<file path="src/rtl/calc_pkg.sv">
// Shared types and widths for the calculadora sequencer: operand widths,
// FSM encoding and the packed command record stored in the FIFO.
package calc_pkg;

   localparam int LARG     = 8;
   localparam int LARG_COD = 3;
   localparam int CMD_W    = LARG_COD + 2 * LARG + 1;

   typedef enum logic [1:0] {
      OCIOSO  = 2'd0,
      CALCULA = 2'd1,
      ENTREGA = 2'd2
   } estado_t;

   typedef struct packed {
      logic [LARG_COD-1:0] codigo;
      logic [LARG-1:0]     a;
      logic [LARG-1:0]     b;
      logic                acc;
   } comando_t;

endpackage

</file>
<file path="src/rtl/calculadora_sequenciador_if.sv">
// Command and result handshakes between a host and the calculadora sequencer.
interface calculadora_sequenciador_if;
   import calc_pkg::*;

   logic                cmd_valid;
   logic                cmd_ready;
   logic [LARG_COD-1:0] cmd_codigo;
   logic [LARG-1:0]     cmd_A;
   logic [LARG-1:0]     cmd_B;
   logic                cmd_acc;

   logic                res_valid;
   logic                res_ready;
   logic [LARG-1:0]     res_saida;

   modport master (
      output cmd_valid, cmd_codigo, cmd_A, cmd_B, cmd_acc, res_ready,
      input  cmd_ready, res_valid, res_saida
   );

   modport slave (
      input  cmd_valid, cmd_codigo, cmd_A, cmd_B, cmd_acc, res_ready,
      output cmd_ready, res_valid, res_saida
   );

endinterface

</file>
<file path="src/rtl/calculadora.sv">
// Combinational 8-bit calculator datapath; results wrap to LARG bits.
module calculadora
   import calc_pkg::*;
(
   input  logic [LARG_COD-1:0] codigo,
   input  logic [LARG-1:0]     entrada_A,
   input  logic [LARG-1:0]     entrada_B,
   output logic [LARG-1:0]     saida
);

   always_comb begin
      saida = '0;
      case (codigo)
         3'b000:  saida = entrada_A + entrada_B;
         3'b001:  saida = entrada_A - entrada_B;
         3'b010:  saida = entrada_A & entrada_B;
         3'b011:  saida = entrada_A | entrada_B;
         3'b100:  saida = entrada_A ^ entrada_B;
         3'b101:  saida = ~entrada_A;
         3'b110:  saida = entrada_A << 1;
         default: saida = entrada_A >> 1;
      endcase
   end

endmodule

</file>
<file path="src/rtl/calculadora_sequenciador_fila_comandos.sv">
// Synchronous command FIFO; full/empty come straight from the registered count,
// so a pop never frees a slot for a push in the same cycle.
module fila_comandos #(
   parameter int PROF = 4,
   parameter int W    = 8
) (
   input  logic                    clk,
   input  logic                    rst,
   input  logic                    push,
   input  logic                    pop,
   input  logic [W-1:0]            din,
   output logic [W-1:0]            dout,
   output logic                    cheio,
   output logic                    vazio,
   output logic [$clog2(PROF):0]   count
);

   localparam int PW = $clog2(PROF);

   logic [W-1:0]  mem_q [PROF];
   logic [PW-1:0] wr_ptr_q, wr_ptr_d;
   logic [PW-1:0] rd_ptr_q, rd_ptr_d;
   logic [PW:0]   count_q, count_d;
   logic          push_ok, pop_ok;

   assign cheio   = (count_q == (PW+1)'(PROF));
   assign vazio   = (count_q == '0);
   assign count   = count_q;
   assign dout    = mem_q[rd_ptr_q];
   assign push_ok = push && !cheio;
   assign pop_ok  = pop && !vazio;

   // Power-of-two depth lets the pointers wrap naturally.
   always_comb begin
      wr_ptr_d = wr_ptr_q;
      rd_ptr_d = rd_ptr_q;
      count_d  = count_q;
      if (push_ok) wr_ptr_d = wr_ptr_q + 1'b1;
      if (pop_ok)  rd_ptr_d = rd_ptr_q + 1'b1;
      case ({push_ok, pop_ok})
         2'b10:   count_d = count_q + 1'b1;
         2'b01:   count_d = count_q - 1'b1;
         default: count_d = count_q;
      endcase
   end

   always_ff @(posedge clk or posedge rst) begin
      if (rst) begin
         wr_ptr_q <= '0;
         rd_ptr_q <= '0;
         count_q  <= '0;
      end else begin
         wr_ptr_q <= wr_ptr_d;
         rd_ptr_q <= rd_ptr_d;
         count_q  <= count_d;
      end
   end

   always_ff @(posedge clk) begin
      if (push_ok) mem_q[wr_ptr_q] <= din;
   end

endmodule

</file>
<file path="src/rtl/calculadora_sequenciador.sv">
// Sequencer: buffers commands, runs them one at a time through calculadora,
// and returns each registered result while keeping a chaining accumulator.
module calculadora_sequenciador #(
   parameter int PROF_FILA = 4,
   parameter int LARG      = calc_pkg::LARG
) (
   input  logic                        clk,
   input  logic                        rst,
   calculadora_sequenciador_if.slave   bus,
   input  logic                        acc_limpa,
   output logic [LARG-1:0]             acumulador,
   output logic                        ocupado
);

   localparam int PW = $clog2(PROF_FILA);

   calc_pkg::estado_t  estado_q, estado_d;
   calc_pkg::comando_t cmd_in, head;

   logic [calc_pkg::LARG_COD-1:0] op_codigo_q, op_codigo_d;
   logic [LARG-1:0]               op_a_q, op_a_d;
   logic [LARG-1:0]               op_b_q, op_b_d;
   logic [LARG-1:0]               res_saida_q, res_saida_d;
   logic [LARG-1:0]               acumulador_q, acumulador_d;
   logic                          res_valid_q, res_valid_d;
   logic [LARG-1:0]               saida;
   logic                          pop, cheio, vazio;
   logic [PW:0]                   fila_count;

   assign cmd_in = '{codigo: bus.cmd_codigo, a: bus.cmd_A, b: bus.cmd_B, acc: bus.cmd_acc};

   fila_comandos #(
      .PROF (PROF_FILA),
      .W    (calc_pkg::CMD_W)
   ) u_fila (
      .clk   (clk),
      .rst   (rst),
      .push  (bus.cmd_valid && !cheio),
      .pop   (pop),
      .din   (cmd_in),
      .dout  (head),
      .cheio (cheio),
      .vazio (vazio),
      .count (fila_count)
   );

   calculadora u_calc (
      .codigo    (op_codigo_q),
      .entrada_A (op_a_q),
      .entrada_B (op_b_q),
      .saida     (saida)
   );

   assign bus.cmd_ready = !cheio;
   assign bus.res_valid = res_valid_q;
   assign bus.res_saida = res_saida_q;
   assign acumulador    = acumulador_q;
   assign ocupado       = (estado_q != calc_pkg::OCIOSO) || (fila_count != '0);

   // Chained operands read the accumulator before any clear in the same cycle.
   always_comb begin
      estado_d     = estado_q;
      op_codigo_d  = op_codigo_q;
      op_a_d       = op_a_q;
      op_b_d       = op_b_q;
      res_saida_d  = res_saida_q;
      acumulador_d = acumulador_q;
      res_valid_d  = res_valid_q;
      pop          = 1'b0;
      case (estado_q)
         calc_pkg::OCIOSO: begin
            if (!vazio) begin
               pop      = 1'b1;
               estado_d = calc_pkg::CALCULA;
            end
         end
         calc_pkg::CALCULA: begin
            res_saida_d  = saida;
            acumulador_d = saida;
            res_valid_d  = 1'b1;
            estado_d     = calc_pkg::ENTREGA;
         end
         calc_pkg::ENTREGA: begin
            if (bus.res_ready) begin
               res_valid_d = 1'b0;
               if (!vazio) begin
                  pop      = 1'b1;
                  estado_d = calc_pkg::CALCULA;
               end else begin
                  estado_d = calc_pkg::OCIOSO;
               end
            end
         end
         default: estado_d = calc_pkg::OCIOSO;
      endcase
      if (pop) begin
         op_codigo_d = head.codigo;
         op_a_d      = head.acc ? acumulador_q : head.a;
         op_b_d      = head.b;
      end
      if (acc_limpa) acumulador_d = '0;
   end

   always_ff @(posedge clk or posedge rst) begin
      if (rst) begin
         estado_q     <= calc_pkg::OCIOSO;
         op_codigo_q  <= '0;
         op_a_q       <= '0;
         op_b_q       <= '0;
         res_saida_q  <= '0;
         acumulador_q <= '0;
         res_valid_q  <= 1'b0;
      end else begin
         estado_q     <= estado_d;
         op_codigo_q  <= op_codigo_d;
         op_a_q       <= op_a_d;
         op_b_q       <= op_b_d;
         res_saida_q  <= res_saida_d;
         acumulador_q <= acumulador_d;
         res_valid_q  <= res_valid_d;
      end
   end

endmodule

</file>
<file path="src/flat_wrapper.sv">
// flat-port wrapper written by rule: the top's interface ports become plain ports
module calculadora_sequenciador_flat 
#(
   parameter int PROF_FILA = 4,
   parameter int LARG      = calc_pkg::LARG
)
  (clk, rst, acc_limpa, acumulador, ocupado, bus_cmd_valid, bus_cmd_codigo, bus_cmd_A, bus_cmd_B, bus_cmd_acc, bus_res_ready, bus_cmd_ready, bus_res_valid, bus_res_saida);
  calculadora_sequenciador_if bus_i ();
  input  logic clk;
  input  logic rst;
  input  logic acc_limpa;
  output logic [LARG-1:0] acumulador;
  output logic ocupado;
  input wire logic [$bits(bus_i.cmd_valid)-1:0] bus_cmd_valid;
  input wire logic [$bits(bus_i.cmd_codigo)-1:0] bus_cmd_codigo;
  input wire logic [$bits(bus_i.cmd_A)-1:0] bus_cmd_A;
  input wire logic [$bits(bus_i.cmd_B)-1:0] bus_cmd_B;
  input wire logic [$bits(bus_i.cmd_acc)-1:0] bus_cmd_acc;
  input wire logic [$bits(bus_i.res_ready)-1:0] bus_res_ready;
  output wire logic [$bits(bus_i.cmd_ready)-1:0] bus_cmd_ready;
  output wire logic [$bits(bus_i.res_valid)-1:0] bus_res_valid;
  output wire logic [$bits(bus_i.res_saida)-1:0] bus_res_saida;
  assign bus_i.cmd_valid = bus_cmd_valid;
  assign bus_i.cmd_codigo = bus_cmd_codigo;
  assign bus_i.cmd_A = bus_cmd_A;
  assign bus_i.cmd_B = bus_cmd_B;
  assign bus_i.cmd_acc = bus_cmd_acc;
  assign bus_i.res_ready = bus_res_ready;
  assign bus_cmd_ready = bus_i.cmd_ready;
  assign bus_res_valid = bus_i.res_valid;
  assign bus_res_saida = bus_i.res_saida;
  calculadora_sequenciador #(.PROF_FILA(PROF_FILA), .LARG(LARG)) u_core (.clk(clk), .rst(rst), .bus(bus_i), .acc_limpa(acc_limpa), .acumulador(acumulador), .ocupado(ocupado));
endmodule
</file>
<file path="config.mk">
export PLATFORM = asap7
export DESIGN_NAME = calculadora_sequenciador_flat
export DESIGN_NICKNAME = d
export VERILOG_FILES = /design/src/rtl/calc_pkg.sv /design/src/rtl/calculadora_sequenciador_if.sv /design/src/rtl/calculadora.sv /design/src/rtl/calculadora_sequenciador_fila_comandos.sv /design/src/rtl/calculadora_sequenciador.sv /design/src/flat_wrapper.sv
export SDC_FILE = /design/constraint.sdc
export NUM_CORES = 1
export LEC_CHECK = 0
export BUFFER_PORTS_ARGS = -buffer_cell BUFx4_ASAP7_75t_R
export CAP_MARGIN = 40
export CORE_MARGIN = 1
export CORE_UTILIZATION = 29
export CORNER = TC
export DETAILED_ROUTE_END_ITERATION = 6
export PLACE_DENSITY = 0.52
export SYNTH_ARGS = -nofsm -noshare
export SYNTH_HDL_FRONTEND = slang
export SYNTH_SLANG_ARGS = --single-unit
</file>
<file path="constraint.sdc">
# times in ps, capacitances in fF
create_clock -name clk -period 595 [get_ports clk]
set_clock_uncertainty 15 [all_clocks]
set_input_delay 29.75 -clock clk [delete_from_list [all_inputs] [get_ports clk]]
set_output_delay 29.75 -clock clk [all_outputs]
set_load 0.5 [all_outputs]
</file>
==> results by group, run 1 <==
Placed design
  – Placer congestion estimate: 0.559
  – Port-buffer cells: 43
  – HPWL Detailed: 1380 um

Setup path
  – Critical Path AT: 516 ps
  – Startpoint Class: flop
  – Worst r2r src: u_core.op_codigo_q[0]
  – R2R cell count: 12
  – Setup slack, reg-to-reg: 128 ps
  – Crit Path Class: reg -> reg
  – Crit. End Element: flop
  – Worst EP required: 644 ps
  – Critical path fanouts, max: 14
  – RR Endpoint: u_core.acumulador[5]

Timing
  – Final Setup Violations: 0
  – RSZ-0062 raised after global routing: false
  – Final min period: around 470 ps
  – Minimum hold slack: 3.81 ps
  – Worst-Margin Slew: 218 ps
  – FMAX: 2.14 GHz
  – Hold Vio Cnt, Final: 0
  – Final Cycle Share: 78.4%
  – Setup TNS: 0 ps
  – Slew Viols, Final: 0
  – Slew HR: 31.8%

Floorplan
  – Die area: 417 sq um
  – Core Area: ~330 sq um
  – Rows: 67
  – Chip height: ~20 um
  – Initial Util: ~30%
  – Die X: 20.4 um
  – IO Count: 44

Detailed routing
  – DR pass1 iterations: 4
  – Vias: 6923
  – Routed Antenna Nets: 0
  – # DRC: 0
  – Post-Route WL: 2110 um
  – DR vias/cell: 6.59
  – WL per Instance: between 2 and 2.5 um
  – WL M2: 949 um
  – Routed length on M3: 1010 um
  – Routed wl M4: ~110 um
  – 1st-iter DRT viols: 191

Yosys
  – Average cell area after synthesis: approximately 0.13 sq um
  – Synth Warn #: 1
  – Synth Register Bits: between 100 and 150
  – Ys async rst share: 36.0%
  – Most used DFF post-synth: DFFHQNx1
  – Cell count after synthesis: 747
  – Sequential fraction of the synthesis area: 41.1%
  – Mapped Area: 98.3 sq um
  – Cell variety after synth: 43

Global route
  – First-pass GRT wire length: 3310 um
  – Vias in the first global route: 6380
  – GRT overflow: 0
  – Global Route Usage Sum: 6.30%
  – Largest net degree at the start of global routing: 46

Cells and area
  – Layout Utilization: 35.6%
  – FILL cells: 1688
  – ANT cells: 0
  – Most common cell after layout, fill and taps aside: AO21x1
  – Final #Nets: just over 900
  – Most frequent cells in the layout: AO21x1, BUFx2, NOR2x1
  – Area Overhead vs Synth: 20.4%
  – Share of layout cells above drive strength 1: a little over a third

Clocking
  – Root Buffer Master: BUFx4
  – Clk slew on worst S/H paths: 15 ps
  – CTS sink count: ~130
  – # H-tree levels: 4
  – Worst skew pair latency: 85 ps
  – Post-CTS Resized: 0
  – Max clock buf depth: 2
  – Cts bufs inserted: 17
  – CTS tree: built

Flow run
  – Maxcap violations: 0

Status
  – Status: finished, final reports clean

Min path
  – Hold Path Class: in -> async

Power
  – Power Density: 16100 nW/um^2
  – Worst VDD drop: 4410 uV
  – Leakage: 88.2 nW
==> per-layer routing <==
layer / vias up / global-route usage (%)
M1: 2810 / -
M2: 3819 / 15.2
M3: 252 / 12.5
M4: 40 / 1.63
M5: 2 / 1.35
M6: 0 / 0
M7: - / 0
==> where the power goes <==
group | internal (mW) | switching (mW) | total [mW]
logic | 0.554 | 0.460 | 1.01
clock network | 0.172 | 0.120 | 0.292
registers | 0.470 | 0.132 | 0.603
total | 1.20 | 0.712 | 1.91
==> cell usage after synthesis (2+ instances only) <==
master / number / area (sq um)
AOI21x1: 15 / 1.75
AO221x1: 10 / 1.46
OAI21x1: 5 / 0.583
MAJx2: 2 / 0.262
AO33x2: 2 / 0.292
AO21x1: 113 / 9.89
BUFx6f: 3 / 0.437
OR2x2: 11 / 0.962
XOR2x2: 7 / 1.12
OA211x2: 42 / 4.90
AND2x2: 21 / 1.84
DFFASRHQNx1: 45 / 17.1
NOR2x1: 90 / 7.87
AND4x1: 12 / 1.22
AND3x1: 16 / 1.40
OA22x2: 5 / 0.729
DFFHQNx1: 80 / 23.3
XNOR2x1: 2 / 0.350
OR3x1: 27 / 2.36
BUFx2: 46 / 3.35
OA21x2: 25 / 2.55
AOI211x1: 4 / 0.700
BUFx3: 4 / 0.350
AO32x1: 4 / 0.467
AO22x1: 3 / 0.394
OR4x1: 3 / 0.306
INVx1: 70 / 3.06
AO31x2: 2 / 0.467
XNOR2x2: 16 / 2.57
OAI22x1: 2 / 0.292
NAND2x1: 48 / 4.20
==> what timing repair did <==
action / 4_1_cts / 5_1_grt
hold buffers: 91 / 1
setup buffers: 0 / 0
hold endpoints to repair: 133 / 1
==> worst max-delay path, cell delays in order (launching register included) <==
cell         delay [ps]
DFFASRHQNx1          61
INVx1                54
AND3x1               47
AOI211x1             19
OR2x2                30
AO21x1               26
FAx1                 34
INVx1                20
MAJx2                36
MAJx2                30
XNOR2x2              29
AND2x2               21
OA31x2               26
==> metrics by stage <==
step / area (sq um) / setup slack, ps / power [mW] / cells
floorplan: 100 / 165 / 1.48 / 791
global placement: 105 / 139 / 1.59 / 926
detailed placement: 105 / 136 / 1.59 / 926
CTS: 118 / 131 / 1.92 / 1049
global route: 118 / 114 / 1.98 / 1050
finish: 118 / 128 / 1.91 / 1050
==> logic make-up (layout without fill, tap and decap cells) <==
group	Yosys count	after routing	share of synthesized area [%]
other	1	45	0.0445
buffers and inverters	125	250	7.50
DFF	125	125	41.1
xor gates and xnor gates	25	25	4.11
AOI/OAI and AO/OA	239	239	26.2
and+or+nand+nor	229	229	20.6
adders and majority gates	3	3	0.474
==> sequential cells by signal, summed over array words and instances, names as in the netlist, 3 cells and up <==
| signal | count |
|---|---|
| u_core.u_fila.count | 3 |
| u_core.op_codigo_q | 3 |
| u_core.bus.res_saida | 8 |
| u_core.op_b_q | 8 |
| u_core.acumulador | 8 |
| u_core.u_fila.mem_q | 80 |
| u_core.op_a_q | 8 |
==> cell type report <==
type / instances / area (sq um) / area share [%]
multi-input cells: 496 / 50.5 / 42.7
flip-flops and latches: 125 / 40.4 / 34.1
repair buffers: 147 / 12.1 / 10.3
clock buffers: 22 / 4.59 / 3.88
well taps: 134 / 3.91 / 3.30
inverters: 71 / 3.13 / 2.65
tie cells: 45 / 1.97 / 1.66
clock inverters: 10 / 1.72 / 1.45
==> worst max path at each step <==
stage,cells past startpoint,end,start
after floorplan,13,u_core.acumulador[5],u_core.op_codigo_q[0]
after global placement,12,u_core.acumulador[5],u_core.op_codigo_q[0]
after detailed placement,12,u_core.acumulador[5],u_core.op_codigo_q[0]
after CTS,12,u_core.acumulador[5],u_core.op_codigo_q[0]
after global routing,12,u_core.acumulador[5],u_core.op_codigo_q[0]
final,12,u_core.acumulador[5],u_core.op_codigo_q[0]
(Power assumes the default switching activity.)
==> inputs of run 2 (changes only) <==
clock period = 460 ps   (was 595 ps; I/O delays follow)
==> results by group, run 2 (synthesis gave the netlist of run 1 again) <==
Global route
  – Global Route Usage Sum: 6.35% (+0.049 points)
  – GRT overflow: 0 (unchanged)
  – Vias in the first global route: 6478 (+1.5%)
  – Largest net degree at the start of global routing: 46 (unchanged)
  – First-pass GRT wire length: 3320 um (+0.42%)

Detailed routing
  – DR pass1 iterations: 4 (unchanged)
  – Post-Route WL: 2120 um (+0.28%)
  – Highest Signal Layer: M5
  – # DRC: 0 (unchanged)
  – WL per Instance: 1.99 um (-0.85%)
  – Routed Antenna Nets: 0 (unchanged)
  – Routed length on M3: 1030 um (+2.1%)
  – Routed wl M4: 100 um (-9.9%)
  – 1st-iter DRT viols: 161 (-16%)
  – Vias: 6993 (+1.0%)
  – DR vias/cell: 6.58 (-0.13%)
  – WL M2: 947 um (-0.21%)

Timing
  – Worst-Margin Slew: 220 ps (+2.27 ps)
  – Final min period: 420 ps (-46.8 ps)
  – RSZ-0062 raised after global routing: false
  – Hold Vio Cnt, Final: 0 (unchanged)
  – Slew HR: 31.1% (-0.71 points)
  – FMAX: 2.38 GHz (+11%)
  – Setup TNS: 0 ps (unchanged)
  – Final Setup Violations: 0 (unchanged)
  – Final Cycle Share: 91.3% (+13 points)
  – Worst setup margin: 40.2 ps (-88.2 ps)
  – Slew Viols, Final: 0 (unchanged)

Setup path
  – Startpoint Class: flop
  – Worst r2r src: u_core.op_codigo_q[2]
  – Critical Path AT: 469 ps (-46 ps)
  – RR Endpoint: u_core.acumulador[5]
  – Critical path fanouts, max: 6 (-8)
  – R2R cell count: 11 (-1)
  – Worst EP required: 510 ps (-135 ps)
  – Setup slack, reg-to-reg: 40 ps (-88 ps)
  – Crit. End Element: flop
  – Crit Path Class: reg -> reg

Power
  – Power Density: 20800 nW/um^2 (+29%)
  – Worst VDD drop: 4760 uV (+7.9%)
  – Leakage: 89.1 nW (+1.0%)
  – Total chip power: 2.47 mW (+29%)

Min path
  – Hold endpoint: u_core.estado_q[1]
  – Hold depth: 6
  – Hold Path Origin: bus_res_ready
  – Hold Path Class: in -> reg

Clocking
  – Root Buffer Master: BUFx4
  – CTS sink count: 125 (unchanged)
  – # H-tree levels: 4 (unchanged)
  – CTS tree: built
  – Cts bufs inserted: 17 (unchanged)
  – Max clock buf depth: 2 (unchanged)
  – Post-CTS setup buffer count: 0 (unchanged)
  – Clk slew on worst S/H paths: 15 ps (about the same)
  – Worst skew pair latency: 87 ps (about the same)

Cells and area
  – ANT cells: 0 (unchanged)
  – Final #Nets: 941 (+1.3%)
  – Most common cell after layout, fill and taps aside: AO21x1
  – Area Overhead vs Synth: 21.0%
  – Max reg flops: 80 (unchanged)
  – Most frequent cells in the layout: AO21x1, BUFx2, NOR2x1
  – FILL cells: 1637 (-3.0%)
  – Register with the most flip-flops: u_core.u_fila.mem_q
  – Share of layout cells above drive strength 1: 35.8% (+0.84 points)

Floorplan
  – Rows: 67 (unchanged)
  – Chip height: 20.4 um (unchanged)
  – IO Count: 44 (unchanged)
  – Core Area: 332 sq um (unchanged)
  – Die X: 20.4 um (unchanged)
  – Die area: 417 sq um (unchanged)
  – Initial Util: 29.6% (unchanged)

Status
  – Status: finished, final reports clean

Placed design
  – Post-Place Setup Slack: 44.6 ps (-91.0 ps)
  – Placer congestion estimate: 0.561 (+0.30%)
  – HPWL Detailed: 1410 um (+2.1%)
  – Port-buffer cells: 43 (unchanged)

Flow run
  – Maxcap violations: 0 (unchanged)
==> run 2: cell types whose count changed in the layout (fill, tap and decap cells not counted) <==
| cell | delta |
|---|---|
| BUFx3 | +9 |
| INVx6 | +2 |
| BUFx2 | +1 |
| BUFx24 | -1 |
| BUFx4f | +1 |
| BUFx6f | +1 |
| CKINVDCx5p33 | -1 |
| INVx3 | +1 |
| INVx5 | -1 |
==> run 2: what timing repair did <==
| item | CTS | global route |
|---|---|---|
| hold buffers | 92 | 2 |
| resized for setup | 0 | 0 |
| hold endpoints to repair | 138 | 3 |
==> run 2: area by class of cell <==
type                    instances  area (sq um)  area share, %
flip-flops and latches        125          40.4           34.0
clock inverters                11          1.60           1.35
multi-input cells             496          50.5           42.5
clock buffers                  21          4.20           3.53
inverters                      71          3.13           2.64
tie cells                      45          1.97           1.65
well taps                     134          3.91           3.28
repair buffers                159          13.2           11.1
==> run 2: where the power goes <==
part,switching (mW),internal (mW)
combinational,0.621,0.732
clock,0.156,0.204
sequential,0.150,0.608
total,0.927,1.54
==> run 2: worst max-delay path, cell delays in order (launching register included) <==
cell and delay, ps:
DFFASRHQNx1 79, AND3x1 42, AOI211x1 18, OR2x2 29, AO21x1 26, FAx1 30
INVx1 19, MAJx2 35, MAJx2 30, XNOR2x2 29, AND2x2 21, OA31x2 26
==> run 2: how the worst max path moves through the flow <==
stage / depth (start not counted) / to / from / slack [ps]
floorplan: 13 / u_core.acumulador[5] / u_core.op_codigo_q[0] / 30
global placement: 11 / u_core.acumulador[5] / u_core.op_codigo_q[2] / 48
detailed placement: 12 / u_core.acumulador[5] / u_core.op_codigo_q[0] / 45
CTS: 12 / u_core.acumulador[5] / u_core.op_codigo_q[0] / 40
global route: 11 / u_core.acumulador[5] / u_core.op_codigo_q[2] / 20
finish: 11 / u_core.acumulador[5] / u_core.op_codigo_q[2] / 40
==> run 2: stage by stage <==
stage	instances	hold WS, ps	area, sq um	util [%]
2_1_floorplan	791	3.50	100	-
3_3_place_gp	936	31.5	106	32.0
3_5_place_dp	936	31.5	106	32.0
4_1_cts	1060	1.84	119	35.8
5_1_grt	1062	0.685	119	35.8
6_report	1062	4.38	119	35.8
==> run 2: routing by layer <==
| layer | vias up | global-route usage, % |
|---|---|---|
| M4 | 40 | 1.59 |
| M1 | 2835 | - |
| M6 | 0 | 0 |
| M5 | 0 | 1.49 |
| M2 | 3900 | 15.1 |
| M3 | 218 | 12.7 |
| M7 | - | 0 |
==> inputs of run 3 (changes only) <==
CORE_ASPECT_RATIO = 2   (was not set)
==> results by group, run 3 (synthesis gave the netlist of run 1 again) <==
Setup path
  – Crit-path cells: INVx1 > AND3x1 > AOI211x1 > OR2x2 > AO21x1 > FAx1 > INVx1 > MAJx2 > MAJx2 > XNOR2x2 > AND2x2 > OA31x2
  – Crit Path Class: reg -> reg
  – R2R cell count: 12 (+1)
  – RR Endpoint: u_core.acumulador[5]
  – Crit path depth: 12 (+1)
  – Critical Path AT: 462 ps (-7 ps)
  – Setup slack, reg-to-reg: 39 ps (about the same)
  – Worst path max stage delay: 60 ps (-19 ps)
  – Worst EP required: 502 ps (-8 ps)
  – Startpoint Class: flop
  – Crit. End Element: flop
  – Crit-path slowest cell: DFFASRHQNx1
  – CP bufs+invs: 2 (+1)
  – Critical path fanouts, max: 4 (-2)
  – CP top delay family: adder cells
  – Worst r2r src: u_core.op_codigo_q[0]

Clocking
  – Clk slew on worst S/H paths: 12 ps (-3 ps)
  – Post-CTS Resized: 0 (unchanged)
  – Root Buffer Master: BUFx8
  – CTS sink count: 125 (unchanged)
  – # H-tree levels: 4 (unchanged)
  – Max clock buf depth: 2 (unchanged)
  – CTS tree: built
  – Cts bufs inserted: 17 (unchanged)
  – Worst skew pair latency: 78 ps (-9 ps)

Detailed routing
  – 1st-iter DRT viols: 103 (-36%)
  – Vias: 7000 (+0.10%)
  – WL per Instance: 1.88 um (-5.7%)
  – Routed Antenna Nets: 0 (unchanged)
  – DR pass1 iterations: 3 (-1)
  – # DRC: 0 (unchanged)
  – DR vias/cell: 6.28 (-4.6%)
  – Post-Route WL: 2100 um (-1.0%)

Timing
  – Final min period: 421 ps (+0.808 ps)
  – Hold Vio Cnt, Final: 0 (unchanged)
  – Slew HR: 33.8% (+2.7 points)
  – Slew Viols, Final: 0 (unchanged)
  – Final Cycle Share: 91.4% (+0.18 points)
  – FMAX: 2.38 GHz (-0.19%)
  – Worst setup margin: 39.4 ps (-0.808 ps)
  – RSZ-0062 raised after global routing: false
  – Worst-Margin Slew: 212 ps (-8.60 ps)
  – Setup TNS: 0 ps (unchanged)
  – Final Setup Violations: 0 (unchanged)

Floorplan
  – Rows: 96 (+43%)
  – Chip height: 28.0 um (+37%)
  – Die X: 15.0 um (-26%)
  – IO Count: 44 (unchanged)
  – Die area: 421 sq um (+1.1%)
  – Initial Util: 29.3% (-0.33 points)
  – Core Area: 336 sq um (+1.1%)

Cells and area
  – FILL cells: 1613 (-1.5%)
  – Max reg flops: 80 (unchanged)
  – ANT cells: 0 (unchanged)
  – Register with the most flip-flops: u_core.u_fila.mem_q
  – Area Overhead vs Synth: 23.8%
  – Share of layout cells above drive strength 1: 35.4% (-0.42 points)
  – Final #Nets: 935 (-0.64%)
  – Non-filler cells, final: 1114 (+4.9%)
  – Most frequent cells in the layout: AO21x1, BUFx2, NOR2x1
  – Most common cell after layout, fill and taps aside: AO21x1

Power
  – Power Density: 21100 nW/um^2 (+1.7%)
  – Worst VDD drop: 5280 uV (+11%)
  – Leakage: 92.0 nW (+3.2%)

Placed design
  – Placer congestion estimate: 0.526 (-6.1%)
  – Port-buffer cells: 43 (unchanged)
  – Post-Place Setup Slack: 44.7 ps (+0.112 ps)
  – HPWL Detailed: 1430 um (+1.4%)
  – Placed Cells: 991 (+5.9%)

Global route
  – Vias in the first global route: 6651 (+2.7%)
  – Largest net degree at the start of global routing: 46 (unchanged)
  – Global Route Usage Sum: 6.20% (-0.15 points)
  – GRT overflow: 0 (unchanged)
  – First-pass GRT wire length: 3370 um (+1.5%)

Min path
  – Hold endpoint: u_core.u_fila.mem_q[3][19]
  – Hold depth: 4 (-2)
  – Hold Path Origin: bus_cmd_codigo[2]
  – Hold Path Class: in -> reg

Flow run
  – Maxcap violations: 0 (unchanged)

Status
  – Status: finished, final reports clean
[run 3: changes by cell type in the layout (fill, tap and decap cells not counted)]
cell | before | now
BUFx2 | 95 | 92
BUFx10 | 17 | 3
CKINVDCx5p33 | 1 | 0
BUFx4 | 44 | 43
BUFx4f | 1 | 3
BUFx8 | 0 | 1
BUFx16f | 0 | 16
INVx5 | 2 | 0
CKINVDCx6p67 | 1 | 0
BUFx3 | 21 | 18
INVx6 | 5 | 1
INVx3 | 2 | 6
[run 3: worst max path at each step]
stage	from	to	slack (ps)
2_1_floorplan	u_core.op_codigo_q[0]	u_core.acumulador[5]	30
3_3_place_gp	u_core.op_codigo_q[0]	u_core.acumulador[5]	48
3_5_place_dp	u_core.op_codigo_q[0]	u_core.acumulador[5]	45
4_1_cts	u_core.op_codigo_q[0]	u_core.acumulador[5]	33
5_1_grt	u_core.op_codigo_q[0]	u_core.acumulador[5]	24
6_report	u_core.op_codigo_q[0]	u_core.acumulador[5]	39
[run 3: area by class of cell]
cell class / count / area [sq um] / share of cell area [%]
Inverter: 71 / 3.13 / 2.58
Multi-Input combinational cell: 496 / 50.5 / 41.5
Clock inverter: 7 / 0.554 / 0.455
Clock buffer: 25 / 6.78 / 5.57
Timing Repair Buffer: 153 / 12.7 / 10.5
Tap cell: 192 / 5.60 / 4.60
Sequential cell: 125 / 40.4 / 33.2
Tie cell: 45 / 1.97 / 1.62
[run 3: routing by layer]
metal	wire, um	GRT usage [%]
M7	0	0
M6	0	0
M5	34	1.44
M4	121	1.54
M3	1060	12.8
M2	878	14.4
[run 3: worst register-to-register path, delay by kind of cell (launching register included)]
family | cells | stage delay [ps]
AOI/OAI and AO/OA | 3 | 70
xor gates and xnor gates | 1 | 29
adders and majority gates | 3 | 97
buffers and inverters | 2 | 42
DFF | 1 | 60
and+or+nand+nor | 3 | 86
[run 3: what timing repair did]
item / 4_1_cts / 5_1_grt
hold buffers: 91 / 0
hold endpoints to repair: 133 / 0
setup buffers: 0 / 0
[run 3: through the flow]
stage / hold slack, ps / power, mW / utilization [%] / area, sq um
3_5_place_dp: 30.6 / 2.07 / 32.1 / 108
6_report: 2.93 / 2.57 / 36.2 / 122
4_1_cts: 0.206 / 2.58 / 36.2 / 122
3_3_place_gp: 30.7 / 2.06 / 32.1 / 108
5_1_grt: 0.525 / 2.68 / 36.2 / 122
2_1_floorplan: 3.50 / 1.91 / - / 100
[run 3: where the power goes]
| group | switching (mW) | total [mW] | internal (mW) |
|---|---|---|---|
| clock | 0.155 | 0.469 | 0.314 |
| combinational | 0.609 | 1.34 | 0.727 |
| sequential | 0.157 | 0.767 | 0.611 |
| total | 0.920 | 2.57 | 1.65 |
